--- config.mk ---
export PLATFORM = asap7
export DESIGN_NAME = mem_port_arbiter
export DESIGN_NICKNAME = d
export VERILOG_FILES = /design/src/rtl/mem_port_arbiter_pkg.sv /design/src/rtl/mem_lane_align.sv /design/src/rtl/mem_port_arbiter.sv
export SDC_FILE = /design/constraint.sdc
export NUM_CORES = 1
export LEC_CHECK = 0
export BUFFER_PORTS_ARGS = -buffer_cell BUFx3_ASAP7_75t_R
export CELL_PAD_IN_SITES_DETAIL_PLACEMENT = 0
export CELL_PAD_IN_SITES_GLOBAL_PLACEMENT = 1
export CORE_MARGIN = 1
export CORE_UTILIZATION = 43
export CORNER = WC
export CTS_BUF_LIST = BUFx16f_ASAP7_75t_R
export DETAILED_ROUTE_END_ITERATION = 6
export PLACE_DENSITY_LB_ADDON = 0.05
export SETUP_SLACK_MARGIN = 30.0
export SLEW_MARGIN = 15
export SYNTH_ARGS = -nofsm -noshare
export SYNTH_HDL_FRONTEND = slang
export SYNTH_SLANG_ARGS = --single-unit
--- constraint.sdc ---
# times in ps, capacitances in fF
create_clock -name clk -period 910 [get_ports clk]
set_clock_uncertainty 10 [all_clocks]
set_input_delay 45.5 -clock clk [delete_from_list [all_inputs] [get_ports clk]]
set_output_delay 45.5 -clock clk [all_outputs]
set_load 0.5 [all_outputs]
--- src/rtl/mem_port_arbiter_pkg.sv ---
// Shared types for the unified memory port arbiter: memory function/type codes
// and the arbiter FSM state/owner encodings.
package mem_port_arbiter_pkg;

  typedef enum logic {
    M_XRD = 1'b0,
    M_XWR = 1'b1
  } t_m;

  typedef enum logic [2:0] {
    MT_X  = 3'd0,
    MT_B  = 3'd1,
    MT_H  = 3'd2,
    MT_W  = 3'd3,
    MT_D  = 3'd4,
    MT_BU = 3'd5,
    MT_HU = 3'd6,
    MT_WU = 3'd7
  } t_mt;

  typedef enum logic [1:0] {
    IDLE = 2'd0,
    REQ  = 2'd1,
    WAIT = 2'd2,
    RESP = 2'd3
  } t_arb_state;

  typedef enum logic {
    OWN_IF = 1'b0,
    OWN_D  = 1'b1
  } t_arb_owner;

  // Halfwords must sit on even addresses, full words (MT_W only) on word addresses.
  function automatic logic is_misaligned(input t_mt typ, input logic [1:0] a);
    logic bad;
    bad = 1'b0;
    case (typ)
      MT_H, MT_HU: bad = a[0];
      MT_W:        bad = (a != 2'b00);
      default:     bad = 1'b0;
    endcase
    return bad;
  endfunction

endpackage

--- src/rtl/mem_lane_align.sv ---
// Byte-lane steering for stores (byte enables + replication) and
// byte/half extraction with sign/zero extension for loads.
module mem_lane_align
  import mem_port_arbiter_pkg::*;
#(
  parameter int XLEN = 32
) (
  input  t_mt              typ,
  input  logic [1:0]       addr_lo,
  input  logic [XLEN-1:0]  wdata,
  input  logic [XLEN-1:0]  rdata,
  output logic [3:0]       be,
  output logic [XLEN-1:0]  wdata_steered,
  output logic [XLEN-1:0]  rdata_ext
);

  logic [7:0]  rd_byte;
  logic [15:0] rd_half;

  always_comb begin
    be            = 4'hF;
    wdata_steered = wdata;
    case (typ)
      MT_B: begin
        be            = 4'b0001 << addr_lo;
        wdata_steered = {(XLEN/8){wdata[7:0]}};
      end
      MT_H: begin
        be            = 4'b0011 << {addr_lo[1], 1'b0};
        wdata_steered = {(XLEN/16){wdata[15:0]}};
      end
      default: ;
    endcase
  end

  // Halfword selection ignores addr_lo[0], so misaligned halves read the aligned half.
  always_comb begin
    rd_byte   = rdata[{addr_lo, 3'b000} +: 8];
    rd_half   = rdata[{addr_lo[1], 4'b0000} +: 16];
    rdata_ext = rdata;
    case (typ)
      MT_B:    rdata_ext = {{(XLEN-8){rd_byte[7]}}, rd_byte};
      MT_BU:   rdata_ext = {{(XLEN-8){1'b0}}, rd_byte};
      MT_H:    rdata_ext = {{(XLEN-16){rd_half[15]}}, rd_half};
      MT_HU:   rdata_ext = {{(XLEN-16){1'b0}}, rd_half};
      default: rdata_ext = rdata;
    endcase
  end

endmodule

--- src/rtl/mem_port_arbiter.sv ---
// Arbitrates IF and D requesters onto one memory port, one transaction at a time.
// Optional MEM_PORT_ARBITER_ALIGN_CHECK_EN adds d_resp_err and faults misaligned D accesses.
//
// Handshake: a request is accepted in the cycle its valid and ready are both high;
// ready is only ever high in IDLE and only for the arbitration winner. mem_req is held
// with stable fields until mem_gnt; exactly one mem_rvalid follows each grant.
module mem_port_arbiter
  import mem_port_arbiter_pkg::*;
#(
  parameter int XLEN   = 32,
  parameter int ADDR_W = 32
) (
  input  logic              clk,
  input  logic              rst,
  input  logic              if_req_valid,
  input  logic [ADDR_W-1:0] if_req_addr,
  output logic              if_req_ready,
  output logic              if_resp_valid,
  output logic [XLEN-1:0]   if_resp_data,
  input  logic              d_req_valid,
  input  logic [ADDR_W-1:0] d_req_addr,
  input  t_m                d_req_fcn,
  input  t_mt               d_req_typ,
  input  logic [XLEN-1:0]   d_req_wdata,
  output logic              d_req_ready,
  output logic              d_resp_valid,
  output logic [XLEN-1:0]   d_resp_data,
  output logic              mem_req,
  output logic              mem_we,
  output logic [ADDR_W-1:0] mem_addr,
  output logic [3:0]        mem_be,
  output logic [XLEN-1:0]   mem_wdata,
  input  logic              mem_gnt,
  input  logic              mem_rvalid,
  input  logic [XLEN-1:0]   mem_rdata,
`ifdef MEM_PORT_ARBITER_ALIGN_CHECK_EN
  output logic              d_resp_err,
`endif
  output t_arb_state        dbg_state
);

  t_arb_state        state;
  t_arb_owner        owner;
  t_arb_owner        last_owner;
  logic [ADDR_W-1:0] lat_addr;
  t_mt               lat_typ;
  logic              lat_we;
  logic [XLEN-1:0]   lat_wdata;

  logic              d_win;
  logic              if_win;
  logic [3:0]        align_be;
  logic [XLEN-1:0]   align_wdata;
  logic [XLEN-1:0]   align_rdata;

  // Last-grant-loses on a tie; last_owner resets to OWN_IF so D wins the first tie.
  assign d_win  = !rst && (state == IDLE) && d_req_valid &&
                  (!if_req_valid || (last_owner == OWN_IF));
  assign if_win = !rst && (state == IDLE) && if_req_valid && !d_win;

  assign d_req_ready  = d_win;
  assign if_req_ready = if_win;
  assign dbg_state    = state;

  mem_lane_align #(.XLEN(XLEN)) u_lane_align (
    .typ           (lat_typ),
    .addr_lo       (lat_addr[1:0]),
    .wdata         (lat_wdata),
    .rdata         (mem_rdata),
    .be            (align_be),
    .wdata_steered (align_wdata),
    .rdata_ext     (align_rdata)
  );

  assign mem_we    = mem_req && lat_we;
  assign mem_addr  = {lat_addr[ADDR_W-1:2], 2'b00};
  assign mem_be    = mem_req ? (lat_we ? align_be : 4'hF) : 4'h0;
  assign mem_wdata = (mem_req && lat_we) ? align_wdata : '0;

  always_ff @(posedge clk) begin
    if (rst) begin
      state         <= IDLE;
      owner         <= OWN_IF;
      last_owner    <= OWN_IF;
      lat_addr      <= '0;
      lat_typ       <= MT_X;
      lat_we        <= 1'b0;
      lat_wdata     <= '0;
      mem_req       <= 1'b0;
      if_resp_valid <= 1'b0;
      if_resp_data  <= '0;
      d_resp_valid  <= 1'b0;
      d_resp_data   <= '0;
`ifdef MEM_PORT_ARBITER_ALIGN_CHECK_EN
      d_resp_err    <= 1'b0;
`endif
    end else begin
      if_resp_valid <= 1'b0;
      d_resp_valid  <= 1'b0;
`ifdef MEM_PORT_ARBITER_ALIGN_CHECK_EN
      d_resp_err    <= 1'b0;
`endif
      case (state)
        IDLE: begin
          if (d_win) begin
            owner     <= OWN_D;
            lat_addr  <= d_req_addr;
            lat_typ   <= d_req_typ;
            lat_we    <= (d_req_fcn == M_XWR);
            lat_wdata <= d_req_wdata;
`ifdef MEM_PORT_ARBITER_ALIGN_CHECK_EN
            if (is_misaligned(d_req_typ, d_req_addr[1:0])) begin
              state        <= RESP;
              d_resp_valid <= 1'b1;
              d_resp_err   <= 1'b1;
              d_resp_data  <= '0;
            end else begin
              state   <= REQ;
              mem_req <= 1'b1;
            end
`else
            state   <= REQ;
            mem_req <= 1'b1;
`endif
          end else if (if_win) begin
            owner     <= OWN_IF;
            lat_addr  <= if_req_addr;
            lat_typ   <= MT_W;
            lat_we    <= 1'b0;
            lat_wdata <= '0;
            state     <= REQ;
            mem_req   <= 1'b1;
          end
        end
        REQ: begin
          if (mem_gnt) begin
            mem_req <= 1'b0;
            state   <= WAIT;
          end
        end
        WAIT: begin
          if (mem_rvalid) begin
            state <= RESP;
            if (owner == OWN_IF) begin
              if_resp_valid <= 1'b1;
              if_resp_data  <= mem_rdata;
            end else begin
              d_resp_valid <= 1'b1;
              d_resp_data  <= lat_we ? '0 : align_rdata;
            end
          end
        end
        RESP: begin
          last_owner <= owner;
          state      <= IDLE;
        end
        default: state <= IDLE;
      endcase
    end
  end

endmodule

==> results of run 1 <==
==> sequential cells by signal (all words and copies together) (netlist names) <==
name and flops:
lat_typ 3, lat_addr 32, lat_wdata 32, if_resp_valid 1
owner 1, lat_we 1, d_resp_data 32, dbg_state 2
d_resp_valid 1, mem_req 1, last_owner 1, if_resp_data 32
==> per-layer routing <==
metal	up-vias	track usage [%]	wire length (µm)
M1	3473	-	-
M2	4643	22.7	1090
M3	548	20.8	1370
M4	176	5.02	316
M5	0	4.11	163
M6	0	0	0
M7	-	0	0
==> critical path: stages, from the launching register on <==
cell and delay, ps:
DFFHQNx1 126, INVx2 61, OR3x1 104, BUFx2 83, AO21x1 44, OA211x2 56, BUFx3 30
==> power groups by stage <==
stage	Clock (mW)	Combinational (mW)	Sequential, mW
final	0.201	0.0878	0.161
after global routing	0.207	0.0923	0.161
after CTS	0.202	0.0882	0.161
after detailed placement	0	0.0874	0.165
after global placement	0	0.0874	0.165
after floorplan	0	0.0686	0.163
==> what timing repair did <==
action,in CTS,in global routing
hold endpoints to repair,8,0
hold buffers,8,0
resized for setup,0,0
endpoints found under the setup margin,0,0
==> cell usage in the layout, fill, tap and decap left out, types with 2 or more instances in the layout <==
master,count
AND4x1,3
AO211x2,2
AND2x4,2
BUFx2,19
DFFHQNx1,138
CKINVDCx8,2
INVx2,6
TIELOx1,2
OR3x1,5
AO22x1,29
OA211x2,51
BUFx16f,20
CKINVDCx6p67,2
AND3x1,46
AND3x2,2
AO21x1,120
NOR2x1,5
NOR2x2,2
OR2x2,3
INVx3,2
OAI21x1,16
AND2x2,78
NAND2x1,5
CKINVDCx5p33,3
AO32x1,36
INVx5,3
AO22x2,10
BUFx3,275
INVx1,136
AO221x1,7
OA21x2,82
==> cells by family (layout without fill, tap and decap cells) <==
family          Yosys count  count (layout)  synth area share [%]
flops                   139             139                  36.5
buf+inv                 298             469                  16.4
xor+xnor                  1               1                 0.145
simple gates            154             154                  12.6
compound gates          355             355                  34.2
other cells               1               2                0.0394
==> per-stage QoR <==
step	instances	setup WS (ps)	cell area (µm²)	power [mW]	utilization [%]
floorplan	949	495	111	0.231	-
global placement	1198	279	127	0.252	50.1
detailed placement	1198	280	127	0.252	50.1
CTS	1238	267	137	0.451	53.9
global route	1238	246	137	0.460	53.9
finish	1238	263	137	0.449	53.9
==> final timing paths <==
path                                   endpoint  depth (start not counted)
worst max-delay path              mem_wdata[23]                          6
worst min-delay path            if_resp_data[6]                          2
worst max register to register   d_resp_data[1]                          4
worst min register to register   d_resp_data[7]                          2
==> layout make-up <==
class,instances,area (µm²),area share [%]
tie cells,2,0.0875,0.0638
inverters,143,6.40,4.66
flip-flops and latches,139,40.5,29.6
repair buffers,294,25.4,18.5
multi-input cells,510,52.1,38.0
clock buffers,20,6.42,4.68
well taps,118,3.44,2.51
clock inverters,12,2.74,2.00
==> metrics.cfg, run 1 <==
[detailed_routing]
viasPerCell = 7.14
initialDrtViolationCount = 280
avgRoutedWirePerCell_um = 2.38
drc = 0
ant_nets = 0
first_pass_iters = 4
vias = 8840
totalWireLength_um = 2940

[floorplan]
coreArea_um2 = 255
design.die.area_um2 = 326
floorplan.initialDensity_pct = 43.6
io_pins = 278
die_w_um = 18.1
die_h_um = 18.1
rows = 59

[setup_path]
worstPathRequired_ps = 855
crit_type = flop to output pin
cp.arrival_ps = 591
critPathCaptureType = output pin
cp-startpoint = lat_typ[1]
r2r_setup_slack_ps = 310
crit_fanout = 16
crit-reg2reg-launch = owner
critPathLaunchType = flop

[logic_synthesis]
synthFlopType = DFFHQNx1
ys_async_sr_fraction_pct = 0
synth_top_area_share_pct = 36.5
synth.distinct_cells = 34
synth_seq_cells = 139
synth_area_leaders = DFFHQNx1 37%, AO21x1 9.5%, BUFx2 9.2%, OA21x2 7.5%, AND2x2 6.1%
synth.most_common_cell = BUFx2
netlist_instances = 948
syn_area_per_cell_um2 = 0.117
syn_area_um2 = 111
yosys-top-cells-count = 140 x BUFx2, 139 x DFFHQNx1, 136 x INVx1
yosysWarnings = 1
yosysSeqAreaShare_pct = 36.5
yosysTopAreaCell = DFFHQNx1

[timing]
finalMaxSlewViolations = 0
finalSetupTns_ps = 0
fin_crit_sh_pct = 71.1
min_period_ps = 647
slew_headroom_pct = 25.0
tightest_slew_ps = 240
rsz0062_at_grt = no
hold_slack_ps = 3.96
setup_viol = 0
hold_viol = 0
fmax_ghz = 1.55

[clock_network]
htree_levels = 4
cts-root-buf = BUFx16f
clock-sinks = 139
clkTransAtPathRegs_ps = 18
cts_tree = done
numCtsBuffers = 17
cts_setup_buffers = 0
clockBufferDepth = 2
clkLatencyLatePin_ps = 82

[global_route]
grt_overflow = 0
grt_pass1_vias = 8384
grt_max_degree = 82
grtUsageTotal_pct = 10.7
grt_first_pass_wirelength_um = 4420

[power_and_ir_drop]
ir_worst_vdd_v = 0.00179
power_frac_comb_pct = 19.5
switchingPower_mw = 0.119
powerDensity_nw_per_um2 = 3270
p_int_mw = 0.328
clkPwrFrac_pct = 44.7
switching_share_pct = 26.5
cellLeakagePower_nw = 2100
p_seq_share_pct = 35.8

[worst_hold_path]
hp-start = mem_rdata[6]
hold_class = primary input to flop

[status]
outcome = finished clean

[final_layout]
drive_above_1_share_pct = 50.9
area.growth.synth_to_final_pct = 23.7
nFillCells = 1456
final_nets = 1245
num_antenna_cells = 0

[placed_design]
dp_hpwl_um = 2140
io_buffers = 275
gp_congestion = 0.564

[flow_run]
cap_violations = 0

No activity file was read; power rests on OpenSTA's default activity.
==> run 2, diff against run 1 <==
- CORE_UTILIZATION: 43 -> 36
- clock period: 910 -> 570 ps (I/O delays scaled with it)
==> run 2 against run 1 <==
Count of clock-buffer cells in the layout did not move. Core utilization fell by 6.1 points. Critical path depth grew 2. Clock power rose by 57%. Flip-flop and latch count unchanged. Non-clock buffer count rose by 104. Critical endpoint is now mem_wdata[27]. Largest cell class unchanged.
==> metrics.cfg, run 2 (synthesis gave the netlist of run 1 again) <==
[global_route]
gr-usage-m2_pct = 22.4  ; -0.36 points
grt-busiest-layer = M2
grt_pass1_vias = 8663  ; +3.3%
grt_max_degree = 114  ; +39%
grtUsagem3_pct = 18.9  ; -1.9 points
grtUsageTotal_pct = 9.95  ; -0.75 points
grt_first_pass_wirelength_um = 4760  ; +7.6%
grtUsagem4_pct = 4.37  ; -0.66 points
grt_overflow = 0  ; unchanged

[detailed_routing]
first_pass_iters = 4  ; unchanged
ant_nets = 0  ; unchanged
viasPerCell = 6.92  ; -3.1%
drc = 0  ; unchanged
vias = 9356  ; +5.8%
avgRoutedWirePerCell_um = 2.36  ; -0.81%
totalWireLength_um = 3190  ; +8.3%
initialDrtViolationCount = 201  ; -28%

[clock_network]
clkTransAtPathRegs_ps = 18  ; about the same
clock-sinks = 139  ; unchanged
htree_levels = 4  ; unchanged
clkLatencyLatePin_ps = 81  ; about the same
clockBufferDepth = 2  ; unchanged
cts_tree = done
numCtsBuffers = 17  ; unchanged
cts-root-buf = BUFx16f

[placed_design]
pre_cts_slack_ps = 61.0  ; -219 ps
io_buffers = 275  ; unchanged
gp_congestion = 0.555  ; -1.6%
placedCellCount = 1219  ; +1.8%
dp_hpwl_um = 2260  ; +5.3%
placed_area_um2 = 129  ; +0.99%

[worst_hold_path]
hold_class = primary input to flop

[final_layout]
drive_above_1_share_pct = 55.2  ; +4.3 points
num_antenna_cells = 0  ; unchanged
fin_area_um2 = 144  ; +5.3%
nFillCells = 1651  ; +13%
layout_commonest_cell = BUFx3
layout.cells.non_filler = 1352  ; +9.2%
multi_input_area_um2 = 52.2  ; +0.14%
final_cell_mix = 280 x BUFx3, 137 x INVx1, 137 x DFFHQNx1
area.growth.synth_to_final_pct = 30.2
final_core_util_pct = 47.8  ; -6.1 points
final_nets = 1349  ; +8.4%
regArea_um2 = 40.6  ; about the same

[timing]
hold_slack_ps = 2.74  ; -1.22 ps
finalSetupTns_ps = 0  ; unchanged
rsz0062_at_grt = no
slew_headroom_pct = 23.1  ; -1.9 points
tightest_slew_ps = 246  ; +5.97 ps
fin_crit_sh_pct = 91.8
min_period_ps = 523
setup_ws_ps = 46.6  ; -217 ps
setup_viol = 0  ; unchanged
hold_viol = 0  ; unchanged
fmax_ghz = 1.91
finalMaxSlewViolations = 0  ; unchanged

[setup_path]
crit_type = flop to output pin
cp.arrival_ps = 485  ; -106 ps
critPathCaptureType = output pin
worstPathRequired_ps = 532  ; -323 ps
crit_fanout = 15  ; -1
critPathLaunchType = flop

[status]
outcome = finished clean

[power_and_ir_drop]
ir_worst_vdd_v = 0.00317  ; +77%
p_total_mw = 0.724  ; +61%
powerDensity_nw_per_um2 = 5010  ; +53%
cellLeakagePower_nw = 2210  ; +5.3%

[floorplan]
die_w_um = 19.6  ; +8.3%
die_h_um = 19.6  ; +8.3%
floorplan.initialDensity_pct = 36.7  ; -6.9 points
coreArea_um2 = 302  ; +19%
design.die.area_um2 = 382  ; +17%
io_pins = 278  ; unchanged
rows = 64  ; +8.5%

[flow_run]
cap_violations = 0  ; unchanged

-- run 2: cell count changes in the layout (fill, tap and decap cells not counted), sizes merged --
cell | previous run | this run
BUF | 314 | 418
CKINVDC | 7 | 3
INV | 148 | 152
-- run 2: timing repair --
item,4_1_cts,5_1_grt
cloned,0,0
endpoints found under the hold margin,111,0
setup buffers,1,0
hold buffers,100,0
pin swaps,0,1
resized for setup,4,1
endpoints found under the setup margin,25,2
-- run 2: final timing paths --
path,start,end,slack [ps],cells past startpoint
max,lat_typ[0],mem_wdata[27],47,8
min,if_req_addr[3],lat_addr[3],3,3
max reg2reg,lat_addr[1],d_resp_data[23],61,5
min reg2reg,d_resp_data[21],d_resp_data[21],89,2
-- run 2: critical path: stages, from the launching register on --
cell	delay (ps)
DFFHQNx2	100
INVx3	16
BUFx2	55
AND3x1	54
BUFx3	47
AND2x2	41
AO21x1	28
OA21x2	35
BUFx3	24
-- run 2: report_power, final --
part           internal (mW)  leakage, nW  switching (mW)
Sequential             0.248          364         0.00506
Combinational         0.0840         1680          0.0681
Clock                  0.197          161           0.119
-- run 2: area by class of cell --
type	count	area share [%]
timing repair buffer	398	23.0
inverter	143	4.43
tie	2	0.0606
sequential	139	28.1
clock buffer	20	4.44
tap	128	2.58
clock inverter	12	1.25
multi-input combinational	510	36.1
-- run 2: routing by layer --
layer	up-vias	routed length (µm)
M2	5004	1300
M3	514	1450
M5	0	148
M1	3681	-
M6	0	0
M4	157	295
M7	-	0
==> run 3, diff against run 2 <==
- BUFFER_PORTS_ARGS: -buffer_cell BUFx3_ASAP7_75t_R -> -buffer_cell BUFx4_ASAP7_75t_R
==> run 3 against run 2 <==
Count of clock-buffer cells in the layout unchanged. Design area down 2.0%. Routed wire length down 0.91%. Final cell count down 6.2%. Flip-flop and latch count unchanged. First-iteration DRC count down 15%. Critical endpoint is now mem_wdata[18]. Largest cell class unchanged. Largest power group unchanged.
==> metrics.cfg, run 3 (synthesis gave the netlist of run 1 again) <==
[global_route]
grt_max_degree = 114  ; unchanged
grt_overflow = 0  ; unchanged
grtUsageTotal_pct = 9.90  ; -0.046 points
grt_first_pass_wirelength_um = 4720  ; -0.92%
grt_pass1_vias = 8363  ; -3.5%

[final_layout]
layout_commonest_cell = BUFx4
final_cell_mix = 275 x BUFx4, 137 x INVx1, 136 x DFFHQNx1
layout.cells.non_filler = 1268  ; -6.2%
num_antenna_cells = 0  ; unchanged
area.growth.synth_to_final_pct = 27.7
drive_above_1_share_pct = 52.0  ; -3.2 points
final_nets = 1266  ; -6.2%

[setup_path]
crit_buf_inv = 3  ; -1
slowest_delay_ps = 100  ; about the same
cp_slowest_cell = DFFHQNx2
critPathCaptureType = output pin
path_cells = BUFx2 -> OR3x1 -> BUFx6f -> AO21x1 -> OA211x2 -> BUFx4
cp.arrival_ps = 480  ; -5 ps
worstPathRequired_ps = 532  ; about the same
crit_type = flop to output pin
cp_top_family = buffers and inverters
critPathLaunchType = flop
ff2ff_path_depth = 6  ; +1
crit_cells = 6  ; -2
crit_fanout = 27  ; +12

[placed_design]
dp_hpwl_um = 2280  ; +0.94%
gp_congestion = 0.554  ; about the same
placedCellCount = 1215  ; -0.33%
io_buffers = 275  ; unchanged

[power_and_ir_drop]
p_seq_share_pct = 36.2  ; +1.1 points
clkPwrFrac_pct = 42.3  ; -1.4 points
switching_share_pct = 25.0  ; -1.5 points
ir_worst_vdd_v = 0.00290  ; -8.5%
p_int_mw = 0.526  ; -0.74%
switchingPower_mw = 0.176  ; -8.3%
cellLeakagePower_nw = 2260  ; +2.4%
powerDensity_nw_per_um2 = 4970  ; -0.79%
power_frac_comb_pct = 21.6  ; +0.4 points

[timing]
finalMaxSlewViolations = 0  ; unchanged
setup_viol = 0  ; unchanged
min_period_ps = 519  ; -4.81 ps
finalSetupTns_ps = 0  ; unchanged
slew_headroom_pct = 23.3  ; +0.15 points
rsz0062_at_grt = yes
fmax_ghz = 1.93  ; +0.93%
tightest_slew_ps = 246  ; -0.476 ps
hold_viol = 0  ; unchanged
fin_crit_sh_pct = 91.0  ; -0.84 points

[detailed_routing]
drc = 0  ; unchanged
viasPerCell = 7.01  ; +1.3%
first_pass_iters = 4  ; unchanged
totalWireLength_um = 3160  ; -0.91%
maxUsedRoutingLayer = M5
wl_m3_um = 1420  ; -2.3%
vias = 8891  ; -5.0%
initialDrtViolationCount = 171  ; -15%
avgRoutedWirePerCell_um = 2.49  ; +5.7%
wl_m4_um = 307  ; +4.1%
m2_length_um = 1290  ; -0.54%
ant_nets = 0  ; unchanged

[worst_hold_path]
hold_class = primary input to flop
hold_depth = 2  ; -1

[clock_network]
clkLatencyLatePin_ps = 82  ; about the same
clock-sinks = 139  ; unchanged
clkTransAtPathRegs_ps = 17  ; about the same
htree_levels = 4  ; unchanged
numCtsBuffers = 17  ; unchanged
clockBufferDepth = 2  ; unchanged
cts-root-buf = BUFx16f
cts_tree = done

[floorplan]
design.die.area_um2 = 382  ; unchanged
die_w_um = 19.6  ; unchanged
die_h_um = 19.6  ; unchanged
floorplan.initialDensity_pct = 36.7  ; unchanged
io_pins = 278  ; unchanged
coreArea_um2 = 302  ; unchanged
rows = 64  ; unchanged

[status]
outcome = finished clean

[flow_run]
cap_violations = 0  ; unchanged

run 3: cell types whose count changed in the layout (fill, tap and decap cells not counted), sizes merged:
cell	delta
INV	+2
CKINVDC	-3
BUF	-83
run 3: layout make-up:
class	count	area (µm²)
well taps	128	3.73
flip-flops and latches	139	40.6
clock buffers	20	6.42
inverters	143	6.42
repair buffers	315	31.3
multi-input cells	510	52.3
tie cells	2	0.0875
fillers	1645	161
clock inverters	11	0.758
run 3: through the flow:
stage | utilization (%) | total power, mW | hold slack [ps] | instance area, µm² | worst slack (ps)
3_5_place_dp | 43.8 | 0.410 | 73.4 | 133 | 36.1
6_report | 46.9 | 0.704 | 3.71 | 142 | 51.4
3_3_place_gp | 43.8 | 0.410 | 73.7 | 133 | 38.0
5_1_grt | 46.9 | 0.725 | 0.434 | 142 | 24.3
2_1_floorplan | - | 0.368 | 28.7 | 111 | 158
4_1_cts | 46.7 | 0.709 | 0.0415 | 141 | 35.4
run 3: power groups by stage:
stage               combinational [mW]  sequential, mW  clock, mW
finish                           0.152           0.255      0.297
global route                     0.160           0.255      0.310
CTS                              0.152           0.255      0.302
detailed placement               0.149           0.261          0
global placement                 0.149           0.261          0
floorplan                        0.109           0.259          0
run 3: worst register-to-register path, delay by kind of cell (launching register included):
kind | cells | stage delay, ps
AOI/OAI and AO/OA | 4 | 259
and+or+nand+nor | 1 | 47
buffers and inverters | 1 | 72
DFF | 1 | 83
run 3: final timing paths:
| check | endpoint | start | slack (ps) |
|---|---|---|---|
| setup / recovery | mem_wdata[18] | lat_typ[0] | 51 |
| hold / removal | if_resp_data[20] | mem_rdata[20] | 4 |
| setup reg to reg | d_resp_data[22] | lat_addr[1] | 77 |
| hold reg to reg | d_resp_data[29] | d_resp_data[29] | 89 |
run 3: repair_timing:
action | in CTS | in global routing
setup endpoints to repair | 27 | 25
setup buffers | 1 | 3
gates resized for setup | 8 | 4
hold buffers | 17 | 1
hold endpoints to repair | 24 | 1
run 3: per-layer routing:
layer	GRT usage (%)	up-vias
M1	-	3515
M2	22.2	4716
M3	18.4	509
M4	4.83	151
M5	3.17	0
M6	0	0
M7	0	-
